[src/rtl/led_gradient_streamer_pkg.sv]
// Shared types and elaboration helpers for the LED gradient streamer.
package led_gradient_streamer_pkg;

  typedef enum logic [1:0] {ST_IDLE, ST_EMIT, ST_NEED_MS} state_e;

  // Enough milestones that m+1 stays in range for every LED at every phase.
  function automatic int milestones(input int leds, input int interp_log2);
    return ((leds + 2 * (1 << interp_log2) - 2) >> interp_log2) + 1;
  endfunction

  function automatic int ch_lsb(input int c, input int cbits);
    return c * cbits;
  endfunction

endpackage

[src/rtl/led_gamma_sq.sv]
// Square-law gamma: keeps the upper half of v*v.
module led_gamma_sq #(
  parameter int CBITS = 8
) (
  input  logic [CBITS-1:0] v_i,
  output logic [CBITS-1:0] g_o
);

  logic [2*CBITS-1:0] sq;
  logic               unused_lo;

  assign sq        = {{CBITS{1'b0}}, v_i} * {{CBITS{1'b0}}, v_i};
  assign g_o       = sq[2*CBITS-1:CBITS];
  assign unused_lo = ^sq[CBITS-1:0];

endmodule

[src/rtl/led_gradient_streamer.sv]
// Interpolates a frame of LED colours from a milestone store and streams it
// out one channel byte at a time over a valid/ready handshake.
module led_gradient_streamer
  import led_gradient_streamer_pkg::*;
#(
  parameter int LEDS        = 40,
  parameter int INTERP_LOG2 = 3,
  parameter int CHANNELS    = 3,
  parameter int CBITS       = 8,
  parameter int GAMMA       = 1
) (
  input  logic                      CLK,
  input  logic                      rst,
  input  logic                      frame_start,
  input  logic                      dir,
  input  logic                      ms_valid,
  output logic                      ms_ready,
  input  logic [CHANNELS*CBITS-1:0] ms_data,
  output logic                      out_valid,
  input  logic                      out_ready,
  output logic [CBITS-1:0]          out_data,
  output logic                      out_last,
  output logic                      busy
);

  localparam int INTERP = 1 << INTERP_LOG2;
  localparam int MS     = milestones(LEDS, INTERP_LOG2);
  localparam int PIXW   = CHANNELS * CBITS;
  localparam int LW     = (LEDS > 1) ? $clog2(LEDS) : 1;
  localparam int CW     = (CHANNELS > 1) ? $clog2(CHANNELS) : 1;
  localparam int PW     = $clog2(LEDS + INTERP) + 1;
  localparam int IW     = CBITS + INTERP_LOG2 + 1;
  localparam logic [INTERP_LOG2-1:0] PH_MAX = '1;

  state_e                   state_q, state_d;
  logic                     dir_q, dir_d;
  logic [LW-1:0]            led_q, led_d;
  logic [CW-1:0]            ch_q, ch_d;
  logic                     done_q, done_d;
  logic [INTERP_LOG2-1:0]   phase_q, phase_d;
  logic [MS-1:0][PIXW-1:0]  store_q, store_d;
  logic                     ov_q, ov_d;
  logic [CBITS-1:0]         od_q, od_d;
  logic                     ol_q, ol_d;

  logic [PW-1:0]            j, p, m0, m1;
  logic [INTERP_LOG2-1:0]   f;
  logic [PIXW-1:0]          px_lo, px_hi;
  logic [CBITS-1:0]         c_lo, c_hi, v, g;
  logic [IW-1:0]            acc;
  logic                     unused_acc;
  logic                     last_ch, last_led, take;

  // Interpolation datapath for the byte addressed by led_q/ch_q.
  always_comb begin
    j  = dir_q ? (PW'(LEDS - 1) - PW'(led_q)) : PW'(led_q);
    p  = j + PW'(phase_q);
    m0 = p >> INTERP_LOG2;
    m1 = m0 + PW'(1);
    f  = p[INTERP_LOG2-1:0];
    px_lo = '0;
    px_hi = '0;
    for (int k = 0; k < MS; k++) begin
      if (m0 == PW'(k)) px_lo = store_q[k];
      if (m1 == PW'(k)) px_hi = store_q[k];
    end
    c_lo = '0;
    c_hi = '0;
    for (int c = 0; c < CHANNELS; c++) begin
      if (ch_q == CW'(c)) begin
        c_lo = px_lo[ch_lsb(c, CBITS) +: CBITS];
        c_hi = px_hi[ch_lsb(c, CBITS) +: CBITS];
      end
    end
    acc = IW'(c_hi) * IW'(f) + IW'(c_lo) * (IW'(INTERP) - IW'(f));
    v   = acc[INTERP_LOG2 +: CBITS];
  end

  assign unused_acc = ^{acc[IW-1], acc[INTERP_LOG2-1:0]};

  generate
    if (GAMMA != 0) begin : g_gamma
      led_gamma_sq #(.CBITS(CBITS)) u_gamma (.v_i(v), .g_o(g));
    end else begin : g_bypass
      assign g = v;
    end
  endgenerate

  always_comb begin
    state_d  = state_q;
    dir_d    = dir_q;
    led_d    = led_q;
    ch_d     = ch_q;
    done_d   = done_q;
    phase_d  = phase_q;
    store_d  = store_q;
    ov_d     = ov_q;
    od_d     = od_q;
    ol_d     = ol_q;
    last_ch  = (ch_q == CW'(CHANNELS - 1));
    last_led = (led_q == LW'(LEDS - 1));
    take     = ov_q && out_ready;
    case (state_q)
      ST_IDLE: begin
        if (frame_start) begin
          state_d = ST_EMIT;
          dir_d   = dir;
          led_d   = '0;
          ch_d    = '0;
          done_d  = 1'b0;
        end
      end
      ST_EMIT: begin
        if (!ov_q || out_ready) begin
          if (!done_q) begin
            ov_d = 1'b1;
            od_d = g;
            ol_d = last_ch && last_led;
            if (last_ch) begin
              ch_d = '0;
              if (last_led) done_d = 1'b1;
              else          led_d  = led_q + LW'(1);
            end else begin
              ch_d = ch_q + CW'(1);
            end
          end else begin
            ov_d = 1'b0;
            ol_d = 1'b0;
          end
        end
        if (take && ol_q) begin
          if (phase_q == PH_MAX) begin
            state_d = ST_NEED_MS;
          end else begin
            phase_d = phase_q + INTERP_LOG2'(1);
            state_d = ST_IDLE;
          end
        end
      end
      ST_NEED_MS: begin
        if (ms_valid) begin
          for (int k = 0; k < MS - 1; k++) store_d[k] = store_q[k+1];
          store_d[MS-1] = ms_data;
          phase_d       = '0;
          state_d       = ST_IDLE;
        end
      end
      default: state_d = ST_IDLE;
    endcase
  end

  always_ff @(posedge CLK) begin
    if (rst) begin
      state_q <= ST_IDLE;
      dir_q   <= 1'b0;
      led_q   <= '0;
      ch_q    <= '0;
      done_q  <= 1'b0;
      phase_q <= '0;
      store_q <= '0;
      ov_q    <= 1'b0;
      od_q    <= '0;
      ol_q    <= 1'b0;
    end else begin
      state_q <= state_d;
      dir_q   <= dir_d;
      led_q   <= led_d;
      ch_q    <= ch_d;
      done_q  <= done_d;
      phase_q <= phase_d;
      store_q <= store_d;
      ov_q    <= ov_d;
      od_q    <= od_d;
      ol_q    <= ol_d;
    end
  end

  assign out_valid = ov_q;
  assign out_data  = od_q;
  assign out_last  = ol_q;
  assign ms_ready  = (state_q == ST_NEED_MS);
  assign busy      = (state_q != ST_IDLE);

endmodule

[config.mk]
export PLATFORM = asap7
export DESIGN_NAME = led_gradient_streamer
export DESIGN_NICKNAME = d
export VERILOG_FILES = /design/src/rtl/led_gradient_streamer_pkg.sv /design/src/rtl/led_gamma_sq.sv /design/src/rtl/led_gradient_streamer.sv
export SDC_FILE = /design/constraint.sdc
export NUM_CORES = 1
export LEC_CHECK = 0
export ABC_CLOCK_PERIOD_IN_PS = 1450
export BUFFER_PORTS_ARGS = -buffer_cell BUFx2_ASAP7_75t_R
export CORE_ASPECT_RATIO = 0.5
export CORE_MARGIN = 3
export CORE_UTILIZATION = 49
export CORNER = BC
export CTS_CLUSTER_SIZE = 40
export DETAILED_ROUTE_END_ITERATION = 8
export HOLD_SLACK_MARGIN = 10.0
export PLACE_DENSITY = 0.78
export SLEW_MARGIN = 0
export SYNTH_ARGS = -nofsm -noshare
export SYNTH_HDL_FRONTEND = slang
export SYNTH_SLANG_ARGS = --single-unit
export TNS_END_PERCENT = 20
[constraint.sdc]
# times in ps, capacitances in fF
create_clock -name CLK -period 1450 [get_ports CLK]
set_clock_uncertainty 20 [all_clocks]
set_input_delay 217.5 -clock CLK [delete_from_list [all_inputs] [get_ports CLK]]
set_output_delay 217.5 -clock CLK [all_outputs]
set_load 1 [all_outputs]
[asap7_excerpts/config.mk]
# From asap7/config.mk (excerpt)
# A value set with ?= is a default, which the design's own settings replace.
export DONT_USE_CELLS          = *x1p*_ASAP7* *xp*_ASAP7*
export DONT_USE_CELLS          += SDF* ICG*
export IO_PLACER_H             ?= M4
export IO_PLACER_V             ?= M5
export MIN_ROUTING_LAYER       ?= M2
export MIN_CLK_ROUTING_LAYER   ?= M4
export MAX_ROUTING_LAYER       ?= M7
[asap7_excerpts/tech.lef]
# From asap7/lef/asap7_tech_1x_201209.lef (excerpt)
LAYER M2
  TYPE ROUTING ;
  DIRECTION HORIZONTAL ;
  WIDTH 0.018 ;
  PITCH 0.045 0.036 ;
END M2
LAYER M3
  TYPE ROUTING ;
  DIRECTION VERTICAL ;
  PITCH 0.036 ;
  WIDTH 0.018 ;
END M3
LAYER M4
  TYPE ROUTING ;
  DIRECTION HORIZONTAL ;
  PITCH 0.048 ;
  WIDTH 0.024 ;
END M4
LAYER M5
  TYPE ROUTING ;
  DIRECTION VERTICAL ;
  PITCH 0.048 ;
  WIDTH 0.024 ;
END M5
LAYER M6
  TYPE ROUTING ;
  DIRECTION HORIZONTAL ;
  PITCH 0.064 ;
  WIDTH 0.032 ;
END M6
LAYER M7
  TYPE ROUTING ;
  DIRECTION VERTICAL ;
  PITCH 0.064 ;
  WIDTH 0.032 ;
  TYPE ROUTING ;
  DIRECTION VERTICAL ;
END M7
# From asap7/lef/asap7sc7p5t_28_R_1x_220121a.lef (excerpt)
SITE asap7sc7p5t
  CLASS CORE ;
  SIZE 0.054 BY 0.270 ;
END asap7sc7p5t
[asap7_excerpts/setRC.tcl]
# From asap7/setRC.tcl (excerpt)
# Resistance in kohm and capacitance in fF, per um of wire. Final timing uses extracted values instead.
set_layer_rc -layer M2 -resistance 4.62311E-02 -capacitance 1.84542E-01
set_layer_rc -layer M3 -resistance 3.63251E-02 -capacitance 1.53955E-01
set_layer_rc -layer M4 -resistance 2.03083E-02 -capacitance 1.89434E-01
set_layer_rc -layer M5 -resistance 1.93005E-02 -capacitance 1.71593E-01
set_layer_rc -layer M6 -resistance 1.18619E-02 -capacitance 1.76146E-01
set_layer_rc -layer M7 -resistance 1.25311E-02 -capacitance 1.47030E-01
set_wire_rc -signal -resistance 3.23151E-02 -capacitance 1.73323E-01
set_wire_rc -clock -resistance 5.13971E-02 -capacitance 1.44549E-01
[asap7_excerpts/cells.lib]
/* Parts of the Liberty data used for synthesis and timing (excerpt, values as in the source).
   Cells: for some kinds of gate, the type with the most instances after synthesis of the first run.
   It also covers part of the worst setup path after layout of the first run. Some of that path's
   arcs have their delay table, with only the index points near the path's slews and loads. Of an
   arc's conditions, only those that set its delay on the path are kept. The other tables are
   samples, cut to their first index points. Units and nominal conditions, the same in each file,
   are given once. Other cells, attributes and tables are omitted. */
/* asap7/lib/NLDM/asap7sc7p5t_AO_RVT_FF_nldm_211120.lib.gz */
library (asap7sc7p5t_AO_RVT_FF_nldm_211120) {
  delay_model : table_lookup;
  capacitive_load_unit (1,ff);
  leakage_power_unit : "1pW";
  time_unit : "1ps";
  voltage_unit : "1V";
  input_threshold_pct_fall : 50;
  input_threshold_pct_rise : 50;
  nom_temperature : 0;
  nom_voltage : 0.77;
  output_threshold_pct_fall : 50;
  output_threshold_pct_rise : 50;
  slew_lower_threshold_pct_fall : 10;
  slew_lower_threshold_pct_rise : 10;
  slew_upper_threshold_pct_fall : 90;
  slew_upper_threshold_pct_rise : 90;
  operating_conditions (PVT_0P77V_0C) {
    process : 1;
    temperature : 0;
    voltage : 0.77;
  }
  lu_table_template (delay_template_7x7_x1) {
    variable_1 : input_net_transition;
    variable_2 : total_output_net_capacitance;
  }
  cell (AO32x1_ASAP7_75t_R) {
    area : 0.11664;
    pin (Y) {
      direction : output;
      function : "(A1 * A2 * A3) + (B1 * B2)";
      timing () {
        related_pin : "B2";
        timing_sense : positive_unate;
        timing_type : combinational;
        when : "(A1 * A2 * !A3 * B1)";
        cell_fall (delay_template_7x7_x1) {
          index_1 ("5, 10, 20");
          index_2 ("0.72, 1.44, 2.88");
          values ( \
            "20.9491, 23.4262, 27.5459", \
            "22.3644, 24.8512, 28.9608", \
            "25.5046, 27.9711, 32.1009" \
          );
        }
      }
    }
    pin (A1) {
      direction : input;
      capacitance : 0.555933;
      rise_capacitance : 0.551033;
      fall_capacitance : 0.555933;
    }
    pin (A2) {
      direction : input;
      capacitance : 0.469737;
      rise_capacitance : 0.469737;
      fall_capacitance : 0.466388;
    }
    pin (A3) {
      direction : input;
      capacitance : 0.517448;
      rise_capacitance : 0.517448;
      fall_capacitance : 0.513832;
    }
    pin (B1) {
      direction : input;
      capacitance : 0.485909;
      rise_capacitance : 0.485159;
      fall_capacitance : 0.485909;
    }
    pin (B2) {
      direction : input;
      capacitance : 0.443089;
      rise_capacitance : 0.443089;
      fall_capacitance : 0.437955;
    }
  }
}
/* asap7/lib/NLDM/asap7sc7p5t_INVBUF_RVT_FF_nldm_220122.lib.gz */
library (asap7sc7p5t_INVBUF_RVT_FF_nldm_211120) {
  lu_table_template (delay_template_7x7_x1) {
    variable_1 : input_net_transition;
    variable_2 : total_output_net_capacitance;
  }
  cell (BUFx2_ASAP7_75t_R) {
    area : 0.0729;
    leakage_power () {
      value : 86.9786;
    }
    pin (Y) {
      direction : output;
      function : "A";
    }
    pin (A) {
      direction : input;
      capacitance : 0.577042;
      rise_capacitance : 0.577042;
      fall_capacitance : 0.576706;
    }
  }
  cell (INVx1_ASAP7_75t_R) {
    area : 0.04374;
    leakage_power () {
      value : 32.6162;
    }
    pin (Y) {
      direction : output;
      function : "!A";
      timing () {
        related_pin : "A";
        timing_sense : negative_unate;
        timing_type : combinational;
        cell_rise (delay_template_7x7_x1) {
          index_1 ("40, 80");
          index_2 ("1.44, 2.88, 5.76");
          values ( \
            "15.3862, 21.4407, 30.6086", \
            "20.7902, 28.861, 41.2033" \
          );
        }
      }
    }
    pin (A) {
      direction : input;
      capacitance : 0.683716;
      rise_capacitance : 0.683678;
      fall_capacitance : 0.683716;
    }
  }
}
/* asap7/lib/NLDM/asap7sc7p5t_OA_RVT_FF_nldm_211120.lib.gz */
library (asap7sc7p5t_OA_RVT_FF_nldm_211120) {
  lu_table_template (delay_template_7x7_x1) {
    variable_1 : input_net_transition;
    variable_2 : total_output_net_capacitance;
  }
  power_lut_template (power_template_7x7_x1) {
    variable_1 : input_transition_time;
    variable_2 : total_output_net_capacitance;
  }
  cell (OA211x2_ASAP7_75t_R) {
    area : 0.11664;
    leakage_power () {
      value : 109.87;
    }
    pin (Y) {
      direction : output;
      function : "(A1 * B * C) + (A2 * B * C)";
      internal_power () {
        related_pin : "C";
        when : "(!A1 * A2 * B)";
        rise_power (power_template_7x7_x1) {
          index_1 ("5, 10, 20");
          index_2 ("1.44, 2.88");
          values ( \
            "0.241871, 0.248194", \
            "0.239628, 0.245737", \
            "0.236844, 0.242005" \
          );
        }
      }
    }
    pin (A1) {
      direction : input;
      capacitance : 0.541166;
      rise_capacitance : 0.536639;
      fall_capacitance : 0.541166;
    }
    pin (A2) {
      direction : input;
      capacitance : 0.570419;
      rise_capacitance : 0.570067;
      fall_capacitance : 0.570419;
    }
    pin (B) {
      direction : input;
      capacitance : 0.437017;
      rise_capacitance : 0.437017;
      fall_capacitance : 0.430291;
    }
    pin (C) {
      direction : input;
      capacitance : 0.447261;
      rise_capacitance : 0.447261;
      fall_capacitance : 0.439142;
    }
  }
  cell (OAI21x1_ASAP7_75t_R) {
    area : 0.11664;
    pin (Y) {
      direction : output;
      function : "(!A1 * !A2) + (!B)";
      timing () {
        related_pin : "B";
        timing_sense : negative_unate;
        timing_type : combinational;
        when : "(!A1 * A2)";
        cell_fall (delay_template_7x7_x1) {
          index_1 ("10, 20, 40, 80");
          index_2 ("2.88, 5.76, 11.52, 23.04, 46.08");
          values ( \
            "12.2977, 18.1639, 29.6751, 52.5956, 98.4508", \
            "15.2334, 21.1872, 32.652, 55.5896, 101.466", \
            "19.3571, 26.8192, 38.8282, 61.7045, 107.501", \
            "24.6103, 34.2527, 49.8587, 74.4561, 119.809" \
          );
        }
      }
    }
    pin (A1) {
      direction : input;
      capacitance : 1.23921;
      rise_capacitance : 1.23921;
      fall_capacitance : 1.22492;
    }
    pin (A2) {
      direction : input;
      capacitance : 1.07892;
      rise_capacitance : 1.07761;
      fall_capacitance : 1.07892;
    }
    pin (B) {
      direction : input;
      capacitance : 1.37889;
      rise_capacitance : 1.37827;
      fall_capacitance : 1.37889;
    }
  }
}
/* asap7/lib/NLDM/asap7sc7p5t_SIMPLE_RVT_FF_nldm_211120.lib.gz */
library (asap7sc7p5t_SIMPLE_RVT_FF_nldm_250407) {
  lu_table_template (delay_template_7x7) {
    variable_1 : input_net_transition;
    variable_2 : total_output_net_capacitance;
  }
  cell (FAx1_ASAP7_75t_R) {
    area : 0.20412;
    pin (CON) {
      direction : output;
      function : "(!A * !B) + (!A * !CI) + (!B * !CI)";
    }
    pin (SN) {
      direction : output;
      function : "(A * B * !CI) + (A * !B * CI) + (!A * B * CI) + (!A * !B * !CI)";
      timing () {
        related_pin : "CON";
        timing_sense : negative_unate;
        timing_type : combinational_rise;
        when : "(!A * !B * CI)";
        cell_rise (delay_template_7x7) {
          index_1 ("40, 80, 160");
          index_2 ("1.44, 2.88, 5.76, 11.52");
          values ( \
            "21.0538, 28.2091, 39.7575, 61.8768", \
            "27.6352, 37.2531, 52.181, 75.6198", \
            "36.6809, 49.4258, 69.3199, 100.054" \
          );
        }
      }
    }
    pin (A) {
      direction : input;
      capacitance : 2.04328;
      rise_capacitance : 2.04328;
      fall_capacitance : 2.0414;
    }
    pin (B) {
      direction : input;
      capacitance : 2.24198;
      rise_capacitance : 2.23871;
      fall_capacitance : 2.24198;
    }
    pin (CI) {
      direction : input;
      capacitance : 1.65129;
      rise_capacitance : 1.64904;
      fall_capacitance : 1.65129;
    }
  }
  cell (NAND2x1_ASAP7_75t_R) {
    area : 0.08748;
    cell_leakage_power : 73.0228;
    leakage_power () {
      value : 73.0228;
    }
    pin (Y) {
      direction : output;
      function : "(!A) + (!B)";
      timing () {
        related_pin : "A";
        timing_sense : negative_unate;
        timing_type : combinational;
        cell_rise (delay_template_7x7) {
          index_1 ("40, 80, 160");
          index_2 ("5.76, 11.52, 23.04");
          values ( \
            "33.49, 48.736, 79.0879", \
            "44.9163, 62.784, 93.2773", \
            "61.2265, 84.8613, 121.191" \
          );
        }
      }
    }
    pin (A) {
      direction : input;
      capacitance : 1.07898;
      rise_capacitance : 1.07898;
      fall_capacitance : 1.04531;
    }
    pin (B) {
      direction : input;
      capacitance : 1.08055;
      rise_capacitance : 1.07894;
      fall_capacitance : 1.08055;
    }
  }
  cell (OR3x1_ASAP7_75t_R) {
    area : 0.08748;
    pin (Y) {
      direction : output;
      function : "(A) + (B) + (C)";
      timing () {
        related_pin : "C";
        timing_sense : positive_unate;
        timing_type : combinational;
        cell_fall (delay_template_7x7) {
          index_1 ("5, 10");
          index_2 ("0.72, 1.44");
          values ( \
            "19.7481, 22.3152", \
            "20.6325, 23.1986" \
          );
        }
      }
    }
    pin (A) {
      direction : input;
      capacitance : 0.653695;
      rise_capacitance : 0.653695;
      fall_capacitance : 0.652467;
    }
    pin (B) {
      direction : input;
      capacitance : 0.613187;
      rise_capacitance : 0.60146;
      fall_capacitance : 0.613187;
    }
    pin (C) {
      direction : input;
      capacitance : 0.646268;
      rise_capacitance : 0.633163;
      fall_capacitance : 0.646268;
    }
  }
  cell (XOR2x2_ASAP7_75t_R) {
    area : 0.16038;
    pin (Y) {
      direction : output;
      function : "(A * !B) + (!A * B)";
      timing () {
        related_pin : "A";
        timing_sense : non_unate;
        timing_type : combinational;
        cell_rise (delay_template_7x7) {
          index_1 ("20, 40, 80");
          index_2 ("1.44, 2.88");
          values ( \
            "27.5547, 30.1879", \
            "31.3886, 34.001", \
            "37.0121, 39.6316" \
          );
        }
      }
    }
    pin (A) {
      direction : input;
      capacitance : 0.995826;
      rise_capacitance : 0.918719;
      fall_capacitance : 0.995826;
    }
    pin (B) {
      direction : input;
      capacitance : 1.08174;
      rise_capacitance : 1.08174;
      fall_capacitance : 1.0752;
    }
  }
}
/* asap7/lib/NLDM/asap7sc7p5t_SEQ_RVT_FF_nldm_220123.lib */
library (asap7sc7p5t_SEQ_RVT_FF_nldm_220123) {
  power_lut_template (passive_power_template_7x1) {
    variable_1 : input_transition_time;
  }
  cell (DFFHQNx1_ASAP7_75t_R) {
    area : 0.2916;
    leakage_power () {
      value : 150.698;
    }
    pin (QN) {
      direction : output;
      function : "IQN";
    }
    pin (CLK) {
      direction : input;
      capacitance : 0.52201;
      rise_capacitance : 0.517449;
      fall_capacitance : 0.52201;
      internal_power () {
        when : "(!D * !QN)";
        fall_power (passive_power_template_7x1) {
          index_1 ("5, 10");
          values ( \
            "0.729938, 0.724046" \
          );
        }
      }
    }
    pin (D) {
      direction : input;
      capacitance : 0.62135;
      rise_capacitance : 0.62135;
      fall_capacitance : 0.619256;
    }
    ff (IQN,IQNN) {
      clocked_on : "CLK";
      next_state : "!D";
    }
  }
}
== Cells and area after synthesis of the first run, for the excerpt's cell types ==
{| class="wikitable"
|+ Instances and area
! library cell !! number !! area of all instances (um^2)
|-
| NAND2x1 || 213 || 18.633
|-
| OA211x2 || 200 || 23.328
|-
| DFFHQNx1 || 193 || 56.279
|-
| INVx1 || 186 || 8.136
|-
| BUFx2 || 98 || 7.144
|-
| OR3x1 || 44 || 3.849
|-
| FAx1 || 39 || 7.961
|-
| AO32x1 || 22 || 2.566
|-
| OAI21x1 || 14 || 1.633
|-
| XOR2x2 || 12 || 1.925
|-
| other types (41) || 560 || 68.832
|-
| total || 1,581 || 200.285
|}

== Slew, load and delay along the final worst setup path of the first run ==
Loads are pin plus wire capacitance. Wire resistance can move a delay away from a plain table lookup.

* Path type: flip-flop to flip-flop
* Clock arrival at the launching flip-flop: 60.3 ps

{| class="wikitable"
|+ Arcs
! library cell !! arc !! edge in and out !! input wire delay (ps) !! input transition (ps) !! fanout !! output load (fF) !! arc delay (ps)
|-
| DFFHQNx1 || CLK->QN || rise->fall || 0.0 || 13.4 || 14 || 13.75 || 72.3
|-
| INVx1 || A->Y || fall->rise || 1.0 || 79.4 || 6 || 4.40 || 35.1
|-
| AND4x1 || A->Y || rise->rise || 0.1 || 46.0 || 2 || 1.77 || 31.4
|-
| OA31x2 || A2->Y || rise->rise || 0.1 || 18.0 || 5 || 4.89 || 28.6
|-
| AO221x1 || B2->Y || rise->rise || 0.9 || 21.0 || 9 || 9.88 || 44.4
|-
| OAI21x1 || B->Y || rise->fall || 1.0 || 65.8 || 17 || 15.64 || 53.3
|-
| NAND2x1 || A->Y || fall->rise || 3.0 || 85.6 || 13 || 13.87 || 69.5
|-
| BUFx6f || A->Y || rise->rise || 0.7 || 101.6 || 15 || 14.50 || 28.6
|-
| OA222x2 || B1->Y || rise->rise || 7.3 || 31.1 || 1 || 0.69 || 28.3
|-
| AND4x1 || B->Y || rise->rise || 0.1 || 11.0 || 1 || 0.81 || 21.8
|-
| OR3x1 || C->Y || rise->rise || 0.1 || 12.0 || 1 || 1.45 || 15.0
|-
| OAI21x1 || B->Y || rise->fall || 0.1 || 12.2 || 4 || 4.92 || 16.7
|-
| [... 22 more ...] || - || - || - || - || - || - || -
|-
| FAx1 || B->CON || rise->fall || 0.1 || 51.4 || 4 || 4.43 || 40.5
|-
| FAx1 || CON->SN || fall->rise || 0.0 || 56.3 || 3 || 3.78 || 35.8
|-
| OR3x1 || A->Y || rise->rise || 0.3 || 80.6 || 1 || 0.75 || 18.5
|-
| INVx1 || A->Y || rise->fall || 0.1 || 8.4 || 2 || 1.30 || 7.0
|-
| AO32x1 || B2->Y || fall->fall || 0.1 || 8.8 || 1 || 0.75 || 22.1
|-
| OR3x1 || C->Y || fall->fall || 0.1 || 9.2 || 1 || 0.81 || 20.8
|-
| AO222x2 || B1->Y || fall->fall || 0.1 || 8.9 || 3 || 3.41 || 34.2
|-
| AOI211x1 || A1->Y || fall->rise || 0.4 || 17.5 || 2 || 2.65 || 19.3
|-
| NOR3x1 || C->Y || rise->fall || 0.2 || 31.2 || 1 || 1.71 || 19.4
|-
| FAx1 || CI->CON || fall->rise || 0.1 || 21.1 || 1 || 0.94 || 19.5
|-
| XOR2x2 || A->Y || rise->rise || 0.1 || 29.1 || 1 || 0.66 || 27.9
|-
| OA211x2 || A2->Y || rise->rise || 0.1 || 6.9 || 1 || 0.67 || 17.8
|}

* Arrival: 1,350.5 ps
* Required time: 1,480.7 ps
* Slack: 130.3 ps

==> out/metrics.yaml, run 1 <==
r2r-end: "out_data[5]$_SDFFE_PP0P_"
cts_resized: 0
syn_area_um2: 200.3
grt_max_degree: 183
tightestPinTransition_ps: 411.7
power_density_nw_per_um2: 2504
power_frac_seq_pct: 39.1
cp_slowest_cell: "FAx1"
place.gp.congestion: 0.6052
power_frac_comb_pct: 15.8
relSlewSlack_pct: -28.66
hpwl_um: 3054
min_from: "state_q[1]$_SDFFE_PP0P_"
timing.fmax_ghz: 0.7577
port_buffers: 41
fin_nets: 1605
htreeDepth: 4
fin_area_um2: 208.3
max-cap-violations: 0
grt_remaining_overflow: 0
required_ps: 1481
diodes: 0
yosysWarnings: 1
hold_buffers: 0
intPower_mw: 0.3691
switching_share_pct: 29.21
start_kind: "flop"
final_hold_viol_count: 0
drive_above_1_share_pct: 37.25
cp_max_fo: 17
core_um2: 401.1
fin_crit_sh_pct: 91.02
syn_nets: 1650
holdWs_ps: 29.59
cts_made_buffers: 17
synth_common_cells: "213 x NAND2x1, 200 x OA211x2, 193 x DFFHQNx1"
finalWorstPathRequiredPeriod_ps: 1320
reg2reg_depth: 42
fill_cells: 1963
placed_area_um2: 199.1
worstPathArrival_ps: 1350
ant_nets: 0
areaGrowthSynthToFinish_pct: 3.997
place_inst: 1648
synth_cell_types: 51
grt_pass1_vias: 12850
fin_total_pwr_mw: 0.5216
num_rows: 52
clk_pin_slew_ps: 13
syn_inst: 1581
fin_setup_tns_ps: 0
start_util_pct: 49.94
post_synth.cell_area_avg_um2: 0.1267
r2r-start: "dir_q$_SDFFE_PP0P_"
slew_viol_final: 56
post-synth-top-count-cell: "NAND2x1"
yosys.area.top_type: "DFFHQNx1"
insertion_delay_ps: 67
cts_num_sinks: 193
die_w_um: 34.59
remaining_drc_errors: 0
ys_ff_latch: 193
worst-setup-path-type: "flop to flop"
drt-total-wl_um: 4427
first_pass_iters: 4
setup_viol: 0
via_per_inst: 8.818
final_cells: 1680
cts_setup_buffers: 0
whs_path_depth: 1
cts_tree: "built"
synth_top_cell_area_share_pct: 28.10
wire_per_inst_um: 2.635
whs_endpoint: "state_q[0]$_SDFFE_PP0P_"
rsz0062_at_grt: "false"
vdd_drop_max_uv: 1778
synth-main-ff-cell: "DFFHQNx1"
synth.area.top_cells: "DFFHQNx1 28%, OA211x2 12%, NAND2x1 9.3%"
ff2ff_setup_slack_ps: 130
synthArstFlopShare_pct: 0
violations: "slew limit"
netSwitchingPower_mw: 0.1523
end_kind: "flop"
die_height_um: 20.30
root_buffer: "BUFx8"
pre_cts_ws_ps: 140.9
grt_use_total_pct: 7.367
clkPwrFrac_pct: 45.0
postLayoutCoreUtil_pct: 51.93
grt_pass1_wl_um: 6824
ioPinCount: 42
max_stage_delay_ps: 76
via_count: 14820
crit_top_cell: "FAx1"
min_path_type: "flop to flop"
status: "finished with violations"
setup_slack_ps: 130.3
yosysSeqAreaShare_pct: 28.10
die-area_um2: 702.1
p_leak_nw: 150.0
ctsLongestPathBuffers: 2
drt-initial-drc-count: 550
==> worst max-delay path: cells and delay by family, from the launching register on <==
| kind | cells | cell delay [ps] |
|---|---|---|
| compound gates | 9 | 265 |
| xor+xnor | 5 | 140 |
| fa+ha+maj | 12 | 434 |
| buf+inv | 7 | 125 |
| flops | 1 | 72 |
| simple gates | 9 | 234 |
==> sequential cells by signal, summed over array words and instances, names as in the netlist, 2 cells and up <==
register and flops:
out_data 8, led_q 6, ch_q 2, state_q 2, store_q 168, phase_q 3
==> layer usage <==
metal	routed length, µm	global-route usage (%)	up-vias
M4	583	2.221	83
M1	-	-	5486
M6	5	0	0
M2	1728	18.33	8163
M7	0	0	-
M5	81	1.237	3
M3	2027	13.90	1080
==> cell families after synthesis <==
logic type	Yosys count	synth area share, %
adder cells (fa/ha/maj)	52	4.826
AND/OR/NAND/NOR	473	21.46
buffers and inverters	302	8.736
flip-flops	193	28.10
AO/OA/AOI/OAI	499	31.88
XOR/XNOR	62	5.001
==> area by class of cell <==
type,instances,area [µm²],share of cell area [%]
tap,131,3.820,1.834
sequential,193,56.28,27.02
multi-input combinational,1086,126.7,60.82
timing repair buffer,51,4.097,1.967
clock buffer,21,6.328,3.038
clock inverter,11,2.843,1.365
inverter,187,8.238,3.955
==> power by group through the flow <==
stage | clock network, mW | registers (mW) | logic (mW)
floorplan | 0 | 0.210 | 0.0770
global placement | 0 | 0.211 | 0.0815
detailed placement | 0 | 0.211 | 0.0822
CTS | 0.237 | 0.204 | 0.0823
global route | 0.242 | 0.204 | 0.0863
finish | 0.235 | 0.204 | 0.0826
==> cells in the final DEF, fill, tap and decap left out, drive strengths merged, types with 20 or more instances in the layout <==
master / Yosys / layout
AND2: 76 / 76
AND3: 36 / 36
AND4: 22 / 22
AO21: 36 / 36
AO32: 22 / 22
AOI21: 20 / 20
BUF: 115 / 72
DFFHQN: 193 / 193
FA: 39 / 39
INV: 187 / 191
NAND2: 214 / 214
NOR2: 39 / 39
OA21: 33 / 33
OA211: 200 / 200
OA22: 32 / 32
OAI22: 41 / 41
OR3: 44 / 44
XNOR2: 47 / 47
==> worst max path at each step <==
stage,start,to,slack (ps)
final,dir_q$_SDFFE_PP0P_,out_data[5]$_SDFFE_PP0P_,130
after global routing,dir_q$_SDFFE_PP0P_,out_data[5]$_SDFFE_PP0P_,88
after CTS,dir_q$_SDFFE_PP0P_,out_data[5]$_SDFFE_PP0P_,141
after detailed placement,dir_q$_SDFFE_PP0P_,out_data[5]$_SDFFE_PP0P_,141
after global placement,dir_q$_SDFFE_PP0P_,out_data[5]$_SDFFE_PP0P_,154
after floorplan,dir_q$_SDFFE_PP0P_,out_data[5]$_SDFFE_PP0P_,261
No activity file was read; power rests on OpenSTA's default activity.
==> run 2: changes to the inputs <==
--- a/config.mk
+++ b/config.mk
@@ -7,6 +7,8 @@
 export LEC_CHECK = 0
 export ABC_CLOCK_PERIOD_IN_PS = 1450
 export BUFFER_PORTS_ARGS = -buffer_cell BUFx2_ASAP7_75t_R
+export CELL_PAD_IN_SITES_DETAIL_PLACEMENT = 0
+export CELL_PAD_IN_SITES_GLOBAL_PLACEMENT = 1
 export CORE_ASPECT_RATIO = 0.5
 export CORE_MARGIN = 3
 export CORE_UTILIZATION = 49
@@ -14,9 +16,9 @@
 export CTS_CLUSTER_SIZE = 40
 export DETAILED_ROUTE_END_ITERATION = 8
 export HOLD_SLACK_MARGIN = 10.0
-export PLACE_DENSITY = 0.78
+export PLACE_DENSITY = 0.84
 export SLEW_MARGIN = 0
 export SYNTH_ARGS = -nofsm -noshare
 export SYNTH_HDL_FRONTEND = slang
 export SYNTH_SLANG_ARGS = --single-unit
-export TNS_END_PERCENT = 20
+export TNS_END_PERCENT = 30
==> out/metrics.yaml, run 2 (synthesized netlist as in run 1, its figures left out) <==
status: "finished with violations"
violations: "slew limit"
cp_slowest_cell: "FAx1"
required_ps: 1481
wire_per_inst_um: 2.784
max-cap-violations: 0
grt_pass1_vias: 13390
max_stage_delay_ps: 186
root_buffer: "BUFx8"
port_buffers: 41
final_common_cell: "NAND2x1"
postLayoutCoreUtil_pct: 52.18
clk_pin_slew_ps: 13
num_rows: 52
start_kind: "flop"
end_kind: "flop"
cts_tree: "built"
min_path_type: "flop to flop"
drt-total-wl_um: 4685
rsz0062_at_grt: "false"
first_pass_iters: 4
ctsLongestPathBuffers: 2
insertion_delay_ps: 70
cts_setup_buffers: 0
cts_num_sinks: 193
htreeDepth: 4
hpwl_um: 3315
worstPathArrival_ps: 1386
finalWorstPathRequiredPeriod_ps: 1355
power_density_nw_per_um2: 2507
regMostFlops: "store_q"
grt_pass1_wl_um: 7164
worst-setup-path-type: "flop to flop"
holdWs_ps: 30.77
ant_nets: 0
relSlewSlack_pct: -48.17
slew_viol_final: 130
via_per_inst: 8.892
fill_cells: 1914
fin_nets: 1608
die_w_um: 34.59
dr_wl_m3_um: 2317
final_cell_mix: "212 x NAND2x1, 200 x OA211x2, 193 x DFFHQNx1, 185 x INVx1, 71 x AND2x2"
placed_area_um2: 199.2
vdd_drop_max_uv: 1177
cts_made_buffers: 17
wl_m2_um: 1699
timing.fmax_ghz: 0.7381
ioPinCount: 42
start_util_pct: 49.94
drive_above_1_share_pct: 37.37
largest_reg_flops: 168
place.gp.congestion: 0.6149
drt-initial-drc-count: 570
fin_area_um2: 209.3
setup_viol: 0
tightestPinTransition_ps: 474.1
diodes: 0
core_um2: 401.1
final_hold_viol_count: 0
hold_buffers: 0
fin_crit_sh_pct: 93.43
grt_max_degree: 183
cp_max_fo: 19
areaGrowthSynthToFinish_pct: 4.485
remaining_drc_errors: 0
via_count: 14970
wl_m4_um: 520
die_height_um: 20.30
crit_top_cell: "FAx1"
die-area_um2: 702.1
grt_remaining_overflow: 0
grt_use_total_pct: 7.796
p_leak_nw: 150.6
fin_setup_tns_ps: 0
cts_resized: 0
-- run 2: changes by cell type in the layout (fill, tap and decap cells not counted), sizes merged --
cell / previous run / this run
CKINVDC: 7 / 9
BUF: 72 / 73
-- run 2: worst max-delay path: cells and delay by family, from the launching register on --
| family | cells | cell delay [ps] |
|---|---|---|
| AO/OA/AOI/OAI | 10 | 342 |
| XOR/XNOR | 4 | 111 |
| adder cells (fa/ha/maj) | 8 | 505 |
| buffers and inverters | 4 | 72 |
| flip-flops | 1 | 72 |
| AND/OR/NAND/NOR | 8 | 202 |
-- run 2: through the flow --
step / setup WS [ps] / total power, mW / std cells
after global placement: 131.8 / 0.2920 / 1650
after global routing: 45.64 / 0.5351 / 1683
after detailed placement: 105.9 / 0.2934 / 1650
final: 95.21 / 0.5246 / 1683
after CTS: 105.9 / 0.5245 / 1682
after floorplan: 260.9 / 0.2865 / 1581
-- run 2: area by class of cell --
| type | count | area, µm² | share of cell area (%) |
|---|---|---|---|
| Timing Repair Buffer | 54 | 4.534 | 2.167 |
| Clock inverter | 13 | 3.732 | 1.784 |
| Multi-Input combinational cell | 1086 | 126.7 | 60.54 |
| Inverter | 187 | 8.238 | 3.936 |
| Tap cell | 131 | 3.820 | 1.825 |
| Clock buffer | 19 | 5.978 | 2.857 |
| Sequential cell | 193 | 56.28 | 26.89 |
-- run 2: per-layer routing --
metal | share of wire [%] | up-vias | track usage (%)
M2 | 36 | 8269 | 17.33
M6 | 0.064 | 0 | 0
M4 | 11 | 125 | 2.253
M1 | - | 5498 | -
M7 | 0 | - | 0
M5 | 3.1 | 8 | 1.833
M3 | 49 | 1065 | 16.19
-- run 2: path summary, 6_finish.rpt --
check / cells after the start / to / slack, ps / start
hold / removal: 2 / store_q[62]$_SDFFE_PP0P_ / 31 / store_q[86]$_SDFFE_PP0P_
setup / recovery: 34 / out_data[5]$_SDFFE_PP0P_ / 95 / dir_q$_SDFFE_PP0P_
setup reg to reg: 34 / out_data[5]$_SDFFE_PP0P_ / 95 / dir_q$_SDFFE_PP0P_
hold reg to reg: 2 / store_q[62]$_SDFFE_PP0P_ / 31 / store_q[86]$_SDFFE_PP0P_
-- run 2: power by group --
group	leakage [nW]	total, mW	switching [mW]	internal [mW]
Combinational	111	0.0833	0.0505	0.0328
Clock	7.76	0.237	0.106	0.131
Sequential	31.8	0.204	0.00182	0.202
==> run 3: changes to the inputs <==
--- a/config.mk
+++ b/config.mk
@@ -5,18 +5,18 @@
 export SDC_FILE = /design/constraint.sdc
 export NUM_CORES = 1
 export LEC_CHECK = 0
-export ABC_CLOCK_PERIOD_IN_PS = 1450
+export ABC_CLOCK_PERIOD_IN_PS = 1174
 export BUFFER_PORTS_ARGS = -buffer_cell BUFx2_ASAP7_75t_R
 export CELL_PAD_IN_SITES_DETAIL_PLACEMENT = 0
 export CELL_PAD_IN_SITES_GLOBAL_PLACEMENT = 1
 export CORE_ASPECT_RATIO = 0.5
 export CORE_MARGIN = 3
-export CORE_UTILIZATION = 49
+export CORE_UTILIZATION = 46
 export CORNER = BC
 export CTS_CLUSTER_SIZE = 40
 export DETAILED_ROUTE_END_ITERATION = 8
 export HOLD_SLACK_MARGIN = 10.0
-export PLACE_DENSITY = 0.84
+export PLACE_DENSITY = 0.83
 export SLEW_MARGIN = 0
 export SYNTH_ARGS = -nofsm -noshare
 export SYNTH_HDL_FRONTEND = slang
==> constraint.sdc (replaced) <==
# times in ps, capacitances in fF
create_clock -name CLK -period 1174 [get_ports CLK]
set_clock_uncertainty 20 [all_clocks]
set_input_delay 176.1 -clock CLK [delete_from_list [all_inputs] [get_ports CLK]]
set_output_delay 176.1 -clock CLK [all_outputs]
set_load 1 [all_outputs]
==> out/metrics.yaml, run 3 (synthesized netlist as in run 1, its figures left out) <==
p_leak_nw: 159.5
core_um2: 421.9
end_kind: "flop"
max_stage_delay_ps: 52
cp_max_fo: 22
vdd_drop_max_uv: 1153
first_pass_iters: 5
ff2ff_setup_slack_ps: 29
pre_cts_ws_ps: -17.86
finalWorstPathRequiredPeriod_ps: 1145
slew_viol_final: 40
die_w_um: 35.51
ioPinCount: 42
place_inst: 1687
grt_pass1_wl_um: 7330
drt-initial-drc-count: 575
start_kind: "flop"
max-cap-violations: 0
fin_nets: 1666
power_density_nw_per_um2: 3013
insertion_delay_ps: 68
hold_buffers: 0
min_from: "store_q[126]$_SDFFE_PP0P_"
r2r-start: "dir_q$_SDFFE_PP0P_"
die_height_um: 20.76
multi_input_area_um2: 127.1
ctsLongestPathBuffers: 2
num_rows: 53
worstPathArrival_ps: 1177
ant_nets: 0
required_ps: 1206
grt_use_total_pct: 7.551
setup_slack_ps: 29.22
fill_cells: 1987
grt_remaining_overflow: 0
root_buffer: "BUFx8"
fin_crit_sh_pct: 97.51
crit_top_cell: "FAx1"
drive_above_1_share_pct: 40.43
min_path_type: "flop to flop"
place.gp.congestion: 0.5919
final_hold_viol_count: 0
via_per_inst: 8.811
register_area_um2: 56.34
largest_reg_flops: 168
grt_max_degree: 127
tightestPinTransition_ps: 370.2
final_common_cell: "NAND2x1"
clk_pin_slew_ps: 14
regMostFlops: "store_q"
worst-setup-path-type: "flop to flop"
setup_viol: 0
hpwl_um: 3457
reg2reg_depth: 46
status: "finished with violations"
cts_made_buffers: 17
timing.fmax_ghz: 0.8735
htreeDepth: 4
drt-total-wl_um: 4807
placed_area_um2: 202.8
start_util_pct: 47.47
r2r-end: "out_data[5]$_SDFFE_PP0P_"
grt_pass1_vias: 13690
final_cells: 1743
wire_per_inst_um: 2.758
whs_endpoint: "store_q[102]$_SDFFE_PP0P_"
die-area_um2: 737.0
postLayoutCoreUtil_pct: 50.95
cp_slowest_cell: "DFFHQNx2"
final_cell_mix: "208 x NAND2x1, 200 x OA211x2, 189 x DFFHQNx1, 183 x INVx1, 71 x AND2x2"
diodes: 0
cts_num_sinks: 193
areaGrowthSynthToFinish_pct: 7.324
via_count: 15360
fin_area_um2: 215.0
remaining_drc_errors: 0
whs_path_depth: 2
cts_tree: "built"
port_buffers: 41
violations: "slew limit"
relSlewSlack_pct: -15.68
-- run 3: cell types whose count changed in the layout (fill, tap and decap cells not counted), sizes merged --
| cell | change |
|---|---|
| BUF | +55 |
| INV | +2 |
| NAND2 | +1 |
-- run 3: stage by stage --
stage / hold slack [ps] / TNS, ps / power [mW]
2_1_floorplan: 27.11 / 0 / 0.3539
3_3_place_gp: 29.42 / 0 / 0.3654
3_5_place_dp: 30.43 / -22.00 / 0.3667
4_1_cts: 29.38 / 0 / 0.6443
5_1_grt: 31.65 / -2.141 / 0.6605
6_report: 27.69 / 0 / 0.6477
-- run 3: timing repair --
item | CTS | global route
cloned | 0 | 1
setup endpoints to repair | 1 | 3
gates resized for setup | 0 | 15
setup buffers | 1 | 22
pin swaps | 1 | 15
-- run 3: layout make-up --
| type | instances | area share (%) |
|---|---|---|
| clock buffers | 17 | 2.469 |
| clock inverters | 15 | 1.933 |
| inverters | 187 | 3.846 |
| multi-input cells | 1087 | 59.13 |
| flip-flops and latches | 193 | 26.21 |
| well taps | 133 | 1.804 |
| repair buffers | 111 | 4.606 |
-- run 3: critical path, delay by kind of cell, from the launching register on --
kind	cells	cell delay [ps]
fa+ha+maj	12	356
compound gates	10	240
buf+inv	10	152
xor+xnor	6	148
simple gates	8	146
flops	1	52
-- run 3: metal layers --
| layer | vias up | track usage, % | wire, µm |
|---|---|---|---|
| M1 | 5609 | - | - |
| M2 | 8434 | 16.92 | 1733 |
| M3 | 1174 | 15.61 | 2361 |
| M4 | 132 | 2.044 | 556 |
| M5 | 8 | 1.856 | 152 |
| M6 | 0 | 0 | 3 |
| M7 | - | 0 | 0 |
-- run 3: how the worst max path moves through the flow --
stage                     startpoint                        to  slack (ps)  cells after the start
2_1_floorplan  led_q[0]$_SDFFE_PP0P_  out_data[5]$_SDFFE_PP0P_         0.3                     43
3_3_place_gp      dir_q$_SDFFE_PP0P_  out_data[5]$_SDFFE_PP0P_           2                     45
3_5_place_dp      dir_q$_SDFFE_PP0P_  out_data[5]$_SDFFE_PP0P_         -18                     43
4_1_cts           dir_q$_SDFFE_PP0P_  out_data[5]$_SDFFE_PP0P_           2                     44
5_1_grt           dir_q$_SDFFE_PP0P_  out_data[5]$_SDFFE_PP0P_          -2                     46
6_report          dir_q$_SDFFE_PP0P_  out_data[5]$_SDFFE_PP0P_          29                     46
-- run 3: report_power, final --
part | switching, mW | leakage, nW | internal [mW]
clock network | 0.137 | 7.46 | 0.148
registers | 0.00125 | 32.0 | 0.250
logic | 0.0658 | 120 | 0.0460
